File: src/rtl/multi_dim_packer_pkg.sv
// Shared types for the lane packer: FSM state encoding and count-width helper.
// Latency: n/a (types and constant functions only).
// Backpressure: n/a.
package multi_dim_packer_pkg;

  // FILL assembles a word; HOLD presents it to the consumer.
  typedef enum logic {
    FILL = 1'b0,
    HOLD = 1'b1
  } state_t;

  // Width needed to count 0..n lanes; used for both the lane index and out_cnt.
  function automatic int cnt_w(input int n);
    return (n < 1) ? 1 : $clog2(n + 1);
  endfunction

endpackage

File: src/rtl/multi_dim_packer.sv
// Packs LANE_W-bit lanes into LANES-lane words; in_last closes a word early, unused lanes read zero.
// Latency: out_valid rises one cycle after the closing lane is accepted; one lane/cycle sustained.
// Backpressure: in_ready=1 while filling, in_ready=out_ready while a word is held (next word may start on its transfer).
// Optional: define MULTI_DIM_PACKER_PARITY_EN to add out_par (per-lane XOR, registered with out_data).
module multi_dim_packer
  import multi_dim_packer_pkg::*;
#(
  parameter int LANE_W = 4,
  parameter int LANES  = 2
) (
  input  logic                       clk,
  input  logic                       rst,
  input  logic [LANE_W-1:0]          in_data,
  input  logic                       in_valid,
  input  logic                       in_last,
  output logic                       in_ready,
  output logic [LANES*LANE_W-1:0]    out_data,
  output logic [cnt_w(LANES)-1:0]    out_cnt,
  output logic                       out_valid,
  input  logic                       out_ready
`ifdef MULTI_DIM_PACKER_PARITY_EN
  ,
  output logic [LANES-1:0]           out_par
`endif
);

  localparam int CW = cnt_w(LANES);

  state_t                          r_state;
  logic [CW-1:0]                   r_idx;
  logic [CW-1:0]                   r_cnt;
  logic                            r_vld;
  logic [LANES-1:0][LANE_W-1:0]    r_lanes;
`ifdef MULTI_DIM_PACKER_PARITY_EN
  logic [LANES-1:0]                r_par;
`endif

  // A held word frees its slot in the same cycle it transfers, so input readiness follows out_ready.
  assign in_ready  = (r_state == FILL) ? 1'b1 : out_ready;
  assign out_data  = r_lanes;
  assign out_cnt   = r_cnt;
  assign out_valid = r_vld;
`ifdef MULTI_DIM_PACKER_PARITY_EN
  assign out_par   = r_par;
`endif

  // Packer FSM: lane writes, word close, and hand-off of the held word with optional restart.
  always_ff @(posedge clk or posedge rst) begin
    if (rst) begin
      r_state <= FILL;
      r_idx   <= '0;
      r_cnt   <= '0;
      r_vld   <= 1'b0;
      r_lanes <= '0;
`ifdef MULTI_DIM_PACKER_PARITY_EN
      r_par   <= '0;
`endif
    end else begin
      case (r_state)
        FILL: begin
          if (in_valid) begin
            for (int k = 0; k < LANES; k++) begin
              if (r_idx == CW'(k)) begin
                r_lanes[k] <= in_data;
`ifdef MULTI_DIM_PACKER_PARITY_EN
                r_par[k]   <= ^in_data;
`endif
              end
            end
            if ((r_idx == CW'(LANES - 1)) || in_last) begin
              r_state <= HOLD;
              r_vld   <= 1'b1;
              r_cnt   <= r_idx + CW'(1);
            end else begin
              r_idx   <= r_idx + CW'(1);
            end
          end
        end
        HOLD: begin
          if (out_ready) begin
            // Word leaves: clear storage so unwritten lanes of the next word read zero.
            r_state <= FILL;
            r_vld   <= 1'b0;
            r_cnt   <= '0;
            r_idx   <= '0;
            r_lanes <= '0;
`ifdef MULTI_DIM_PACKER_PARITY_EN
            r_par   <= '0;
`endif
            if (in_valid) begin
              // Simultaneous accept becomes lane 0 of the next word.
              r_lanes[0] <= in_data;
`ifdef MULTI_DIM_PACKER_PARITY_EN
              r_par[0]   <= ^in_data;
`endif
              if ((LANES == 1) || in_last) begin
                r_state <= HOLD;
                r_vld   <= 1'b1;
                r_cnt   <= CW'(1);
              end else begin
                r_idx   <= CW'(1);
              end
            end
          end
        end
        default: begin
          r_state <= FILL;
        end
      endcase
    end
  end

endmodule

File: config.mk
export PLATFORM = ihp-sg13g2
export DESIGN_NAME = multi_dim_packer
export DESIGN_NICKNAME = d
export VERILOG_FILES = /design/src/rtl/multi_dim_packer_pkg.sv /design/src/rtl/multi_dim_packer.sv
export SDC_FILE = /design/constraint.sdc
export NUM_CORES = 1
export LEC_CHECK = 0
export BUFFER_PORTS_ARGS = -buffer_cell sg13g2_buf_2
export CORE_AREA = 20 20 83 86
export CTS_CLUSTER_SIZE = 5
export DETAILED_ROUTE_END_ITERATION = 10
export DIE_AREA = 0 0 103 106
export PLACE_DENSITY = 0.55
export SLEW_MARGIN = 20
export SYNTH_ARGS = -nofsm -noshare
export SYNTH_HDL_FRONTEND = slang
export SYNTH_SLANG_ARGS = --single-unit
File: constraint.sdc
create_clock -name clk -period 0.95 [get_ports clk]
set_input_delay 0.0475 -clock clk [delete_from_list [all_inputs] [get_ports clk]]
set_output_delay 0.0475 -clock clk [all_outputs]
set_load 0.01 [all_outputs]
==> Flow_metrics.wiki, run 1 <==
{| class="wikitable"
! Metric !! Value
|-
| Deepest clock path buffer count || 2
|-
| Post-synth top area cell || sg13g2_dfrbpq_1
|-
| Iteration-0 DRC Markers || 17
|-
| All-layer global routing usage || about 3.0%
|-
| Count of synthesis-stage warnings from yosys || 1
|-
| Avg Synthesized Cell Area || 19.4 um2
|-
| Most used flip-flop cell after synthesis || sg13g2_dfrbpq_1
|-
| Fraction of synthesized area in multiplexers || 16.1%
|-
| I/O pin count || 21
|-
| Critical Path Source || r_idx[1]$_DFFE_PP0P_
|-
| Floorplan row count || 16
|-
| Number of max-fanout violations in the final report || 0
|-
| Class of the tightest hold or removal check || input pin to flip-flop
|-
| Number of distinct library cell variants in the gate-level netlist after synthesis || 17
|-
| Final routed DRC violation total || 0
|-
| Cell area after synthesis || about 0.0012 mm2
|-
| Total count of hold-check failures in the final report || 0
|-
| Sequential area share after synthesis || 55.3%
|-
| Average via count per standard cell || 5.52
|-
| Post-layout minimum cycle time || approximately 0.89 ns
|-
| Count of input and output buffers || 20
|-
| Die Y-Extent || ~110 um
|-
| Setup ws final || 0.0568 ns
|-
| Routed wirelength normalized by instance count || roughly 24 um
|-
| Final setup vio count || 0
|-
| Kind of start point of the critical path || flip-flop
|-
| Setup total negative slack || 0 ns
|-
| First-pass iteration count of the detailed router || 2
|-
| DP Worst Slack || 0.0558 ns
|-
| Number of storage elements in the synthesis netlist || 14
|-
| Via count of the first global-routing pass || around 570
|-
| Reported max-cap violation count || 0
|-
| Compound-Gate Fraction of Synth Area || approximately 6.6%
|-
| Post-synthesis xor/xnor area fraction || 0%
|-
| Most frequent cells after synthesis || sg13g2_dfrbpq_1 (14), sg13g2_mux2_1 (11), sg13g2_and2_1 (8), sg13g2_inv_1 (5), sg13g2_nor2_1 (4)
|-
| Wire length of the first global-routing pass || about 3500 um
|-
| Clock tree sinks || 14
|-
| Final slew viol count || 0
|-
| Critical path class || flip-flop to flip-flop
|-
| Fraction of layout instances using a drive strength above 1 || around 33%
|-
| Post-synthesis instance total || 64
|-
| Required arrival time at the worst endpoint || roughly 1.0 ns
|-
| Transition time at the pin with the least slew margin || roughly 0.22 ns
|-
| Standard cell area after detailed placement || roughly 0.0015 mm2
|-
| Leakage power total || 146 nW
|-
| Starting density of the core || about a third
|-
| Depth of the CTS H-tree || 1
|-
| Slowest stage delay, CP || ~0.22 ns
|-
| Capturing element type of the critical path || flip-flop
|-
| Final design instance area without fill || 0.00153 mm2
|-
| Max rail drop VDD || about 4500 uV
|-
| Relative slew slack || approximately 91%
|-
| Detailed placement HPWL || ~1900 um
|-
| Combinational family with the most area after synthesis || simple AND/OR/NAND/NOR gates
|-
| Area fraction of the dominant cell type after synthesis || between 50% and 60%
|-
| Simple-gate portion of the synthesized area || around 20%
|-
| Post-Syn Nets || 73
|-
| Setup clock skew after layout || around 0.0071 ns
|-
| Master cell of the clock root buffer || sg13g2_buf_2
|-
| Power per cell area || roughly 1000 mW/mm2
|-
| Register Area || 688 um2
|-
| Ordered cell list for the critical path || nand2b_2 -> a221oi_1 -> buf_2 -> mux2_1
|-
| Reg2Reg Setup Slack || 0.06 ns
|-
| Worst reg2reg startpoint || r_idx[1]$_DFFE_PP0P_
|-
| Arrival @ worst endpoint || around 0.95 ns
|-
| Antenna diodes || 0
|-
| Worst hold-check slack || between 0.06 and 0.07 ns
|-
| Number of buffers added by the clock tree synthesis step || 3
|-
| Area delta synth->final || 23.3%
|-
| Final ANT Viol Nets || 0
|-
| Result of the run || finished, final reports clean
|-
| Maximum operating frequency || ~1100 MHz
|-
| Routability congestion estimate from global placement || 0.500
|-
| Setup repair after global routing missed its margin || false
|-
| Vias || approximately 520
|-
| FILL cells || 245
|-
| Max FO, Critical Path || 4
|-
| DIE WIDTH || 103 um
|-
| Share of the clock period used by the worst path || between 90% and 100%
|-
| Initial antenna violation count || 0
|-
| Total wirelength of the detailed-routed design || around 2300 um
|-
| CP max stage cell || sg13g2_dfrbpq_1
|-
| Worst hold path startpoint || in_data[1]
|-
| CTS clk-pin slew, worst paths || roughly 0.080 ns
|-
| Maximum number of pins on one net before global-route repair || 9
|-
| Multi-input gate area in the final layout || ~530 um2
|-
| Number of nets in the finished design || 106
|-
| Area enclosed by the die boundary || 0.0109 mm2
|-
| Most instantiated library cell after synthesis || sg13g2_dfrbpq_1
|-
| Gr ovfl total || 0
|-
| Tap Cells || 0
|-
| Area inside the core boundary || about 0.0038 mm2
|-
| Top cells by area in the synthesized netlist || sg13g2_dfrbpq_1 (55%), sg13g2_mux2_1 (16%), sg13g2_and2_1 (5.9%), sg13g2_nand2b_2 (2.3%), sg13g2_nor2_1 (2.3%)
|-
| Worst-skew pair later-pin latency || ~0.17 ns
|-
| Clock tree from TritonCTS || built
|}
[power breakdown]
group	internal, mW	switching [mW]	total [mW]
clock network	0.0637	0.112	0.176
logic	0.207	0.150	0.358
registers	0.966	0.0461	1.01
total	1.24	0.309	1.55
[flip-flops by register name (all words and copies together), names as in the netlist]
register   cells
out_cnt        2
out_data       8
out_valid      1
r_idx          2
r_state        1
[worst paths after layout]
| path | depth (start not counted) | endpoint |
|---|---|---|
| setup / recovery | 4 | out_cnt[0]$_DFFE_PP0P_ |
| hold / removal | 2 | out_data[5]$_DFFE_PP0P_ |
| setup reg to reg | 4 | out_cnt[0]$_DFFE_PP0P_ |
| hold reg to reg | 1 | out_data[2]$_DFFE_PP0P_ |
| max in group asynchronous | 3 | out_data[0]$_DFFE_PP0P_ |
| min in group asynchronous | 2 | r_state$_DFF_PP0_ |
[metrics by stage]
| stage | utilization (%) | total power, mW | cells |
|---|---|---|---|
| 6_report | 40.5 | 1.55 | 95 |
| 5_1_grt | 40.5 | 1.62 | 95 |
| 4_1_cts | 40.4 | 1.56 | 95 |
| 3_5_place_dp | 39.7 | 1.39 | 92 |
| 3_3_place_gp | 39.7 | 1.39 | 92 |
| 2_1_floorplan | - | 1.22 | 64 |
[layout make-up]
cell class              instances  share of cell area, %
repair buffers                 28                   17.0
inverters                       5                   1.78
multi-input cells              45                   34.4
clock buffers                   3                   1.78
flip-flops and latches         14                   45.0
[worst max-delay path, delay by kind of cell (launching register included)]
| kind | cells | cell delay [ns] |
|---|---|---|
| AO/OA/AOI/OAI | 1 | 0.14 |
| buffers and inverters | 1 | 0.13 |
| flip-flops | 1 | 0.22 |
| multiplexers | 1 | 0.16 |
| AND/OR/NAND/NOR | 1 | 0.13 |
[routing by layer]
metal | part of all wire [%] | track usage [%] | up-vias | routed length (um)
Metal1 | - | - | 289 | -
Metal2 | 48 | 6.71 | 230 | 1110
Metal3 | 51 | 5.43 | 5 | 1190
Metal4 | 0.30 | 0 | 0 | 7
Metal5 | 0 | 0 | - | 0
[logic make-up (layout without fill, tap and decap cells)]
group                  Yosys count  after routing
multiplexers                    11             11
AND/OR/NAND/NOR                 26             26
AO/OA/AOI/OAI                    8              8
buffers and inverters            5             36
flip-flops                      14             14
[cell usage in the layout (no fill, tap or decap)]
cell | synthesis | final
sg13g2_and4_2 | 1 | 1
sg13g2_inv_1 | 5 | 5
sg13g2_a221oi_1 | 1 | 1
sg13g2_nor2_1 | 4 | 4
sg13g2_nand2b_1 | 2 | 2
sg13g2_buf_8 | 0 | 1
sg13g2_nor2b_1 | 3 | 3
sg13g2_nor3_1 | 2 | 2
sg13g2_a21o_1 | 1 | 1
sg13g2_buf_2 | 0 | 25
sg13g2_nand2b_2 | 2 | 2
sg13g2_dfrbpq_1 | 14 | 13
sg13g2_or2_2 | 1 | 1
sg13g2_mux2_1 | 11 | 11
sg13g2_o21ai_1 | 3 | 3
sg13g2_a21oi_1 | 3 | 3
sg13g2_dfrbpq_2 | 0 | 1
sg13g2_nand2_1 | 2 | 2
sg13g2_buf_1 | 0 | 5
sg13g2_nand3_1 | 1 | 1
sg13g2_and2_1 | 8 | 8
[repair_timing]
action / CTS / global route
hold buffers: 0 / 0
setup endpoints to repair: 0 / 5
gates resized for setup: 0 / 2
setup buffers: 0 / 0
Note: power is estimated with default switching activity, not from simulation.
==> run 2: changes to the inputs <==
--- a/config.mk
+++ b/config.mk
@@ -12,3 +12,3 @@
 export DIE_AREA = 0 0 103 106
-export PLACE_DENSITY = 0.55
+export PLACE_DENSITY = 0.53
 export SLEW_MARGIN = 20
==> constraint.sdc (replaced) <==
create_clock -name clk -period 0.85 [get_ports clk]
set_input_delay 0.0425 -clock clk [delete_from_list [all_inputs] [get_ports clk]]
set_output_delay 0.0425 -clock clk [all_outputs]
set_load 0.005 [all_outputs]
==> Flow_metrics.wiki, run 2 (same netlist as run 1, synthesis figures left out) <==
{| class="wikitable"
! Metric !! Value
|-
| Transition time at the pin with the least slew margin || 0.202 ns (-0.0193 ns)
|-
| Final design instance area without fill || 0.00157 mm2 (+2.9%)
|-
| Hold_buf cts || 0 (unchanged)
|-
| Maximum number of pins on one net before global-route repair || 9 (unchanged)
|-
| Post-layout minimum cycle time || 0.853 ns (-0.0400 ns)
|-
| Max rail drop VDD || 5530 uV (+23%)
|-
| Required arrival time at the worst endpoint || 0.91 ns (-0.10 ns)
|-
| Area inside the core boundary || 0.00377 mm2 (unchanged)
|-
| Area enclosed by the die boundary || 0.0109 mm2 (unchanged)
|-
| Final routed DRC violation total || 0 (unchanged)
|-
| Clock tree from TritonCTS || built
|-
| Placed cell count || 95 (+3.3%)
|-
| Vias || 546 (+4.2%)
|-
| Antenna diodes || 0 (unchanged)
|-
| Iteration-0 DRC Markers || 11 (-6)
|-
| Kind of start point of the critical path || flip-flop
|-
| Via count of the first global-routing pass || 607 (+6.9%)
|-
| Commonest cells after routing, fill and taps aside || sg13g2_buf_2 (28), sg13g2_mux2_1 (11), sg13g2_dfrbpq_1 (11)
|-
| Tap Cells || 0 (unchanged)
|-
| Final ANT Viol Nets || 0 (unchanged)
|-
| Area delta synth->final || 26.8%
|-
| Share of the clock period used by the worst path || 100% (+6.4 points)
|-
| Wire length of the first global-routing pass || 3710 um (+5.1%)
|-
| Total count of hold-check failures in the final report || 0 (unchanged)
|-
| Average via count per standard cell || 5.35 (-3.0%)
|-
| Violations in the final reports || setup timing
|-
| Routability congestion estimate from global placement || 0.511 (+2.2%)
|-
| Floorplan row count || 16 (unchanged)
|-
| I/O pin count || 21 (unchanged)
|-
| Global-route track usage on Metal4 || 0% (unchanged)
|-
| Worst hold-check slack || 0.0567 ns (-0.00933 ns)
|-
| Deepest clock path buffer count || 2 (unchanged)
|-
| Metal3 layer usage reported by global route || 5.66% (+0.23 points)
|-
| Die Y-Extent || 106 um (unchanged)
|-
| Master cell of the clock root buffer || sg13g2_buf_2
|-
| Clock tree sinks || 14 (unchanged)
|-
| Leakage power total || 145 nW (-0.69%)
|-
| Arrival @ worst endpoint || 0.92 ns (-0.03 ns)
|-
| Busiest metal layer after global routing || Metal2
|-
| Capturing element type of the critical path || flip-flop
|-
| Count of input and output buffers || 20 (unchanged)
|-
| Standard cell area after detailed placement || 0.00151 mm2 (+0.97%)
|-
| Power per cell area || 1100 mW/mm2 (+9.0%)
|-
| Total wirelength of the detailed-routed design || 2400 um (+3.9%)
|-
| Fraction of layout instances using a drive strength above 1 || 34.3% (+1.7 points)
|-
| Final setup vio count || 1 (+1)
|-
| Critical Path Source || r_state$_DFF_PP0_
|-
| Maximum operating frequency || 1170 MHz (+4.7%)
|-
| Setup ws final || -0.00322 ns (-0.0600 ns)
|-
| Commonest non-fill, non-tap cell in the layout || sg13g2_buf_2
|-
| Relative slew slack || 91.9% (+0.77 points)
|-
| Detailed placement HPWL || 1910 um (+0.48%)
|-
| Final slew viol count || 0 (unchanged)
|-
| Routed wirelength normalized by instance count || 23.5 um (-3.3%)
|-
| CTS clk-pin slew, worst paths || 0.08 ns (about the same)
|-
| Gr ovfl total || 0 (unchanged)
|-
| Number of max-fanout violations in the final report || 0 (unchanged)
|-
| Setup clock skew after layout || 0.00739 ns (+0.000315 ns)
|-
| Initial antenna violation count || 0 (unchanged)
|-
| Max FFs per register || 8 (unchanged)
|-
| Reported max-cap violation count || 0 (unchanged)
|-
| All-layer global routing usage || 3.20% (+0.20 points)
|-
| DIE WIDTH || 103 um (unchanged)
|-
| Number of buffers added by the clock tree synthesis step || 3 (unchanged)
|-
| Class of the tightest hold or removal check || input pin to flip-flop
|-
| Final Core Density || 41.6% (+1.2 points)
|-
| Critical path class || flip-flop to flip-flop
|-
| Setup repair after global routing missed its margin || true
|-
| Fraction of Metal2 tracks used by global routing || 7.36% (+0.64 points)
|-
| Depth of the CTS H-tree || 1 (unchanged)
|-
| FILL cells || 240 (-2.0%)
|-
| Max FO, Critical Path || 8 (+4)
|-
| Number of nets in the finished design || 112 (+5.7%)
|-
| First-pass iteration count of the detailed router || 4 (+2)
|-
| Worst-skew pair later-pin latency || 0.18 ns (about the same)
|-
| Starting density of the core || 32.8% (unchanged)
|-
| Worst hold path startpoint || in_data[0]
|-
| Post-layout instance count excluding filler cells || 102 (+7.4%)
|-
| Result of the run || complete, but fails checks
|-
| Worst reg2reg startpoint || r_state$_DFF_PP0_
|}
[run 2: cell types whose count changed in the layout (fill, tap and decap cells not counted), sizes merged]
cell / delta
buf: +7
[run 2: final cells by class]
cell class | instances | area (um2) | share of cell area [%]
Clock buffer | 4 | 34.5 | 2.19
Inverter | 5 | 27.2 | 1.73
Multi-Input combinational cell | 45 | 526 | 33.5
Sequential cell | 14 | 691 | 44.0
Timing Repair Buffer | 34 | 292 | 18.6
[run 2: where the power goes]
group	internal [mW]	switching, mW
registers	1.08	0.0505
clock network	0.0841	0.127
logic	0.239	0.150
total	1.40	0.328
[run 2: worst paths after layout]
kind / slack, ns / end / depth (start not counted)
max: -0.003 / out_data[0]$_DFFE_PP0P_ / 4
min: 0.06 / out_data[4]$_DFFE_PP0P_ / 2
max reg2reg: -0.003 / out_data[0]$_DFFE_PP0P_ / 4
min reg2reg: 0.33 / out_data[3]$_DFFE_PP0P_ / 1
max in group asynchronous: 0.42 / r_idx[1]$_DFFE_PP0P_ / 3
min in group asynchronous: 0.22 / out_data[1]$_DFFE_PP0P_ / 2
[run 2: what timing repair did]
| action | CTS | global route |
|---|---|---|
| setup endpoints to repair | 3 | 11 |
| resized for setup | 0 | 2 |
| setup buffers | 2 | 1 |
[run 2: stage by stage]
step                      total power, mW  worst slack [ns]  setup TNS [ns]
after CTS                            1.75         0.0000436               0
final                                1.73          -0.00322        -0.00322
after floorplan                      1.34          -0.00689         -0.0446
after detailed placement             1.54            0.0132               0
after global routing                 1.81           -0.0643          -0.477
after global placement               1.54            0.0275               0
[run 2: metal layers]
metal   wire [um]  vias to the layer above
Metal1          -                      302
Metal2       1170                      244
Metal3       1230                        0
Metal4          0                        0
Metal5          0                        -
[run 2: worst max-delay path: stages, from the launching register on]
cell	delay, ns
sg13g2_dfrbpq_2	0.23
sg13g2_nand2b_2	0.13
sg13g2_o21ai_1	0.09
sg13g2_buf_2	0.12
sg13g2_mux2_1	0.17
==> run 3: changes to the inputs <==
==> constraint.sdc (replaced) <==
create_clock -name clk -period 0.85 [get_ports clk]
set_input_delay 0.085 -clock clk [delete_from_list [all_inputs] [get_ports clk]]
set_output_delay 0.085 -clock clk [all_outputs]
set_load 0.005 [all_outputs]
==> Flow_metrics.wiki, run 3 (same netlist as run 1, synthesis figures left out) <==
{| class="wikitable"
! Metric !! Value
|-
| Initial antenna violation count || 0 (unchanged)
|-
| CTS clk-pin slew, worst paths || 0.08 ns (about the same)
|-
| Antenna diodes || 0 (unchanged)
|-
| Leakage power total || 143 nW (-1.2%)
|-
| All-layer global routing usage || 3.20% (unchanged)
|-
| Power Total || 1.73 mW (-0.44%)
|-
| Final ANT Viol Nets || 0 (unchanged)
|-
| Setup ws final || 0.00905 ns (+0.0123 ns)
|-
| Result of the run || finished, final reports clean
|-
| DP Worst Slack || 0.0281 ns (+0.0150 ns)
|-
| Number of max-fanout violations in the final report || 0 (unchanged)
|-
| Setup repair after global routing missed its margin || true
|-
| CP max stage cell || sg13g2_dfrbpq_2
|-
| Final slew viol count || 0 (unchanged)
|-
| WL Metal2 || 1150 um (-1.5%)
|-
| Relative slew slack || 94.5% (+2.6 points)
|-
| Area inside the core boundary || 0.00377 mm2 (unchanged)
|-
| Deepest clock path buffer count || 2 (unchanged)
|-
| DIE WIDTH || 103 um (unchanged)
|-
| Multi-input gate area in the final layout || 526 um2 (unchanged)
|-
| Number of buffers added by the clock tree synthesis step || 3 (unchanged)
|-
| Floorplan row count || 16 (unchanged)
|-
| Clock tree sinks || 14 (unchanged)
|-
| Commonest cells after routing, fill and taps aside || sg13g2_buf_2 (28), sg13g2_mux2_1 (11), sg13g2_dfrbpq_1 (11)
|-
| Power per cell area || 1100 mW/mm2 (about the same)
|-
| Final routed DRC violation total || 0 (unchanged)
|-
| Area delta synth->final || 26.2%
|-
| Fraction of layout instances using a drive strength above 1 || 34.7% (+0.34 points)
|-
| FILL cells || 253 (+5.4%)
|-
| Commonest non-fill, non-tap cell in the layout || sg13g2_buf_2
|-
| Max FO, Critical Path || 7 (-1)
|-
| Transition time at the pin with the least slew margin || 0.138 ns (-0.0643 ns)
|-
| Required arrival time at the worst endpoint || 0.92 ns (about the same)
|-
| Starting density of the core || 32.8% (unchanged)
|-
| Iteration-0 DRC Markers || 13 (+2)
|-
| Post-layout instance count excluding filler cells || 101 (-0.98%)
|-
| Total count of hold-check failures in the final report || 0 (unchanged)
|-
| Area enclosed by the die boundary || 0.0109 mm2 (unchanged)
|-
| Capturing element type of the critical path || flip-flop
|-
| Hold_buf cts || 0 (unchanged)
|-
| Critical path class || flip-flop to flip-flop
|-
| Worst-skew pair later-pin latency || 0.18 ns (about the same)
|-
| Vias || 541 (-0.92%)
|-
| Wire length of the first global-routing pass || 3700 um (-0.22%)
|-
| Depth of the CTS H-tree || 1 (unchanged)
|-
| Tap Cells || 0 (unchanged)
|-
| Average via count per standard cell || 5.36 (about the same)
|-
| Count of input and output buffers || 20 (unchanged)
|-
| Detailed placement HPWL || 1890 um (-1.0%)
|-
| Maximum operating frequency || 1190 MHz (+1.5%)
|-
| Post-layout minimum cycle time || 0.841 ns (-0.0123 ns)
|-
| Total wirelength of the detailed-routed design || 2310 um (-3.8%)
|-
| Worst hold-check slack || 0.101 ns (+0.0441 ns)
|-
| Master cell of the clock root buffer || sg13g2_buf_2
|-
| Slowest stage delay, CP || 0.23 ns (about the same)
|-
| Maximum number of pins on one net before global-route repair || 9 (unchanged)
|-
| Class of the tightest hold or removal check || input pin to flip-flop
|-
| Routability congestion estimate from global placement || 0.513 (+0.53%)
|-
| Standard cell area after detailed placement || 0.00152 mm2 (+0.48%)
|-
| Via count of the first global-routing pass || 634 (+4.4%)
|-
| DR WL Metal3 || 1160 um (-5.9%)
|-
| First-pass iteration count of the detailed router || 3 (-1)
|-
| Max rail drop VDD || 3490 uV (-37%)
|-
| Die Y-Extent || 106 um (unchanged)
|-
| Routed wirelength normalized by instance count || 22.9 um (-2.8%)
|-
| Number of nets in the finished design || 111 (-0.89%)
|-
| Final design instance area without fill || 0.00156 mm2 (-0.46%)
|-
| Metal4 Routed Length || 0 um (unchanged)
|-
| Max FFs per register || 8 (unchanged)
|-
| Clock tree from TritonCTS || built
|-
| Reported max-cap violation count || 0 (unchanged)
|-
| Arrival @ worst endpoint || 0.91 ns (about the same)
|-
| Setup clock skew after layout || 0.00350 ns (-0.00388 ns)
|-
| Share of the clock period used by the worst path || 98.9% (-1.4 points)
|-
| Ordered cell list for the critical path || nand2b_2 -> o21ai_1 -> buf_2 -> mux2_1
|-
| Register Area || 691 um2 (unchanged)
|-
| Kind of start point of the critical path || flip-flop
|-
| Placed cell count || 96 (+1.1%)
|-
| I/O pin count || 21 (unchanged)
|-
| Gr ovfl total || 0 (unchanged)
|-
| Final setup vio count || 0 (-1)
|}
==> run 3: report_power, final <==
| group | switching [mW] | internal, mW |
|---|---|---|
| registers | 0.0510 | 1.08 |
| clock network | 0.129 | 0.0841 |
| logic | 0.144 | 0.235 |
| total | 0.324 | 1.40 |
==> run 3: final timing paths <==
path                                              start                       to  slack, ns  cells after the start
min in group asynchronous                           rst  out_data[4]$_DFFE_PP0P_       0.12                      2
worst max-delay path                  r_state$_DFF_PP0_  out_data[3]$_DFFE_PP0P_      0.009                      4
worst max register to register        r_state$_DFF_PP0_  out_data[3]$_DFFE_PP0P_      0.009                      4
worst min-delay path                         in_data[2]  out_data[6]$_DFFE_PP0P_       0.10                      2
max in group asynchronous                           rst    out_valid$_DFFE_PP0P_       0.53                      3
worst min register to register  out_data[0]$_DFFE_PP0P_  out_data[0]$_DFFE_PP0P_       0.33                      1
==> run 3: what timing repair did <==
item                                    4_1_cts  5_1_grt
resized for setup                             1        1
endpoints found under the setup margin        1       12
setup buffers                                 0        1
==> run 3: critical path, delay by kind of cell, from the launching register on <==
kind | cells | cell delay (ns)
multiplexers | 1 | 0.16
AO/OA/AOI/OAI | 1 | 0.09
AND/OR/NAND/NOR | 1 | 0.13
flip-flops | 1 | 0.23
buffers and inverters | 1 | 0.12
==> run 3: per-stage QoR <==
step / utilization (%) / setup TNS, ns
floorplan: - / -0.0446
global placement: 40.2 / 0
detailed placement: 40.2 / 0
CTS: 41.2 / 0
global route: 41.4 / -0.259
finish: 41.4 / 0
==> run 3: per-layer routing <==
metal   GRT usage, %  part of all wire, %
Metal2          7.36                   50
Metal5             0                    0
Metal4             0                    0
Metal3          5.66                   50
==> run 3: area by class of cell <==
class,count,area share [%]
inverter,5,1.74
timing repair buffer,33,18.2
sequential,14,44.2
multi-input combinational,45,33.6
clock buffer,4,2.20
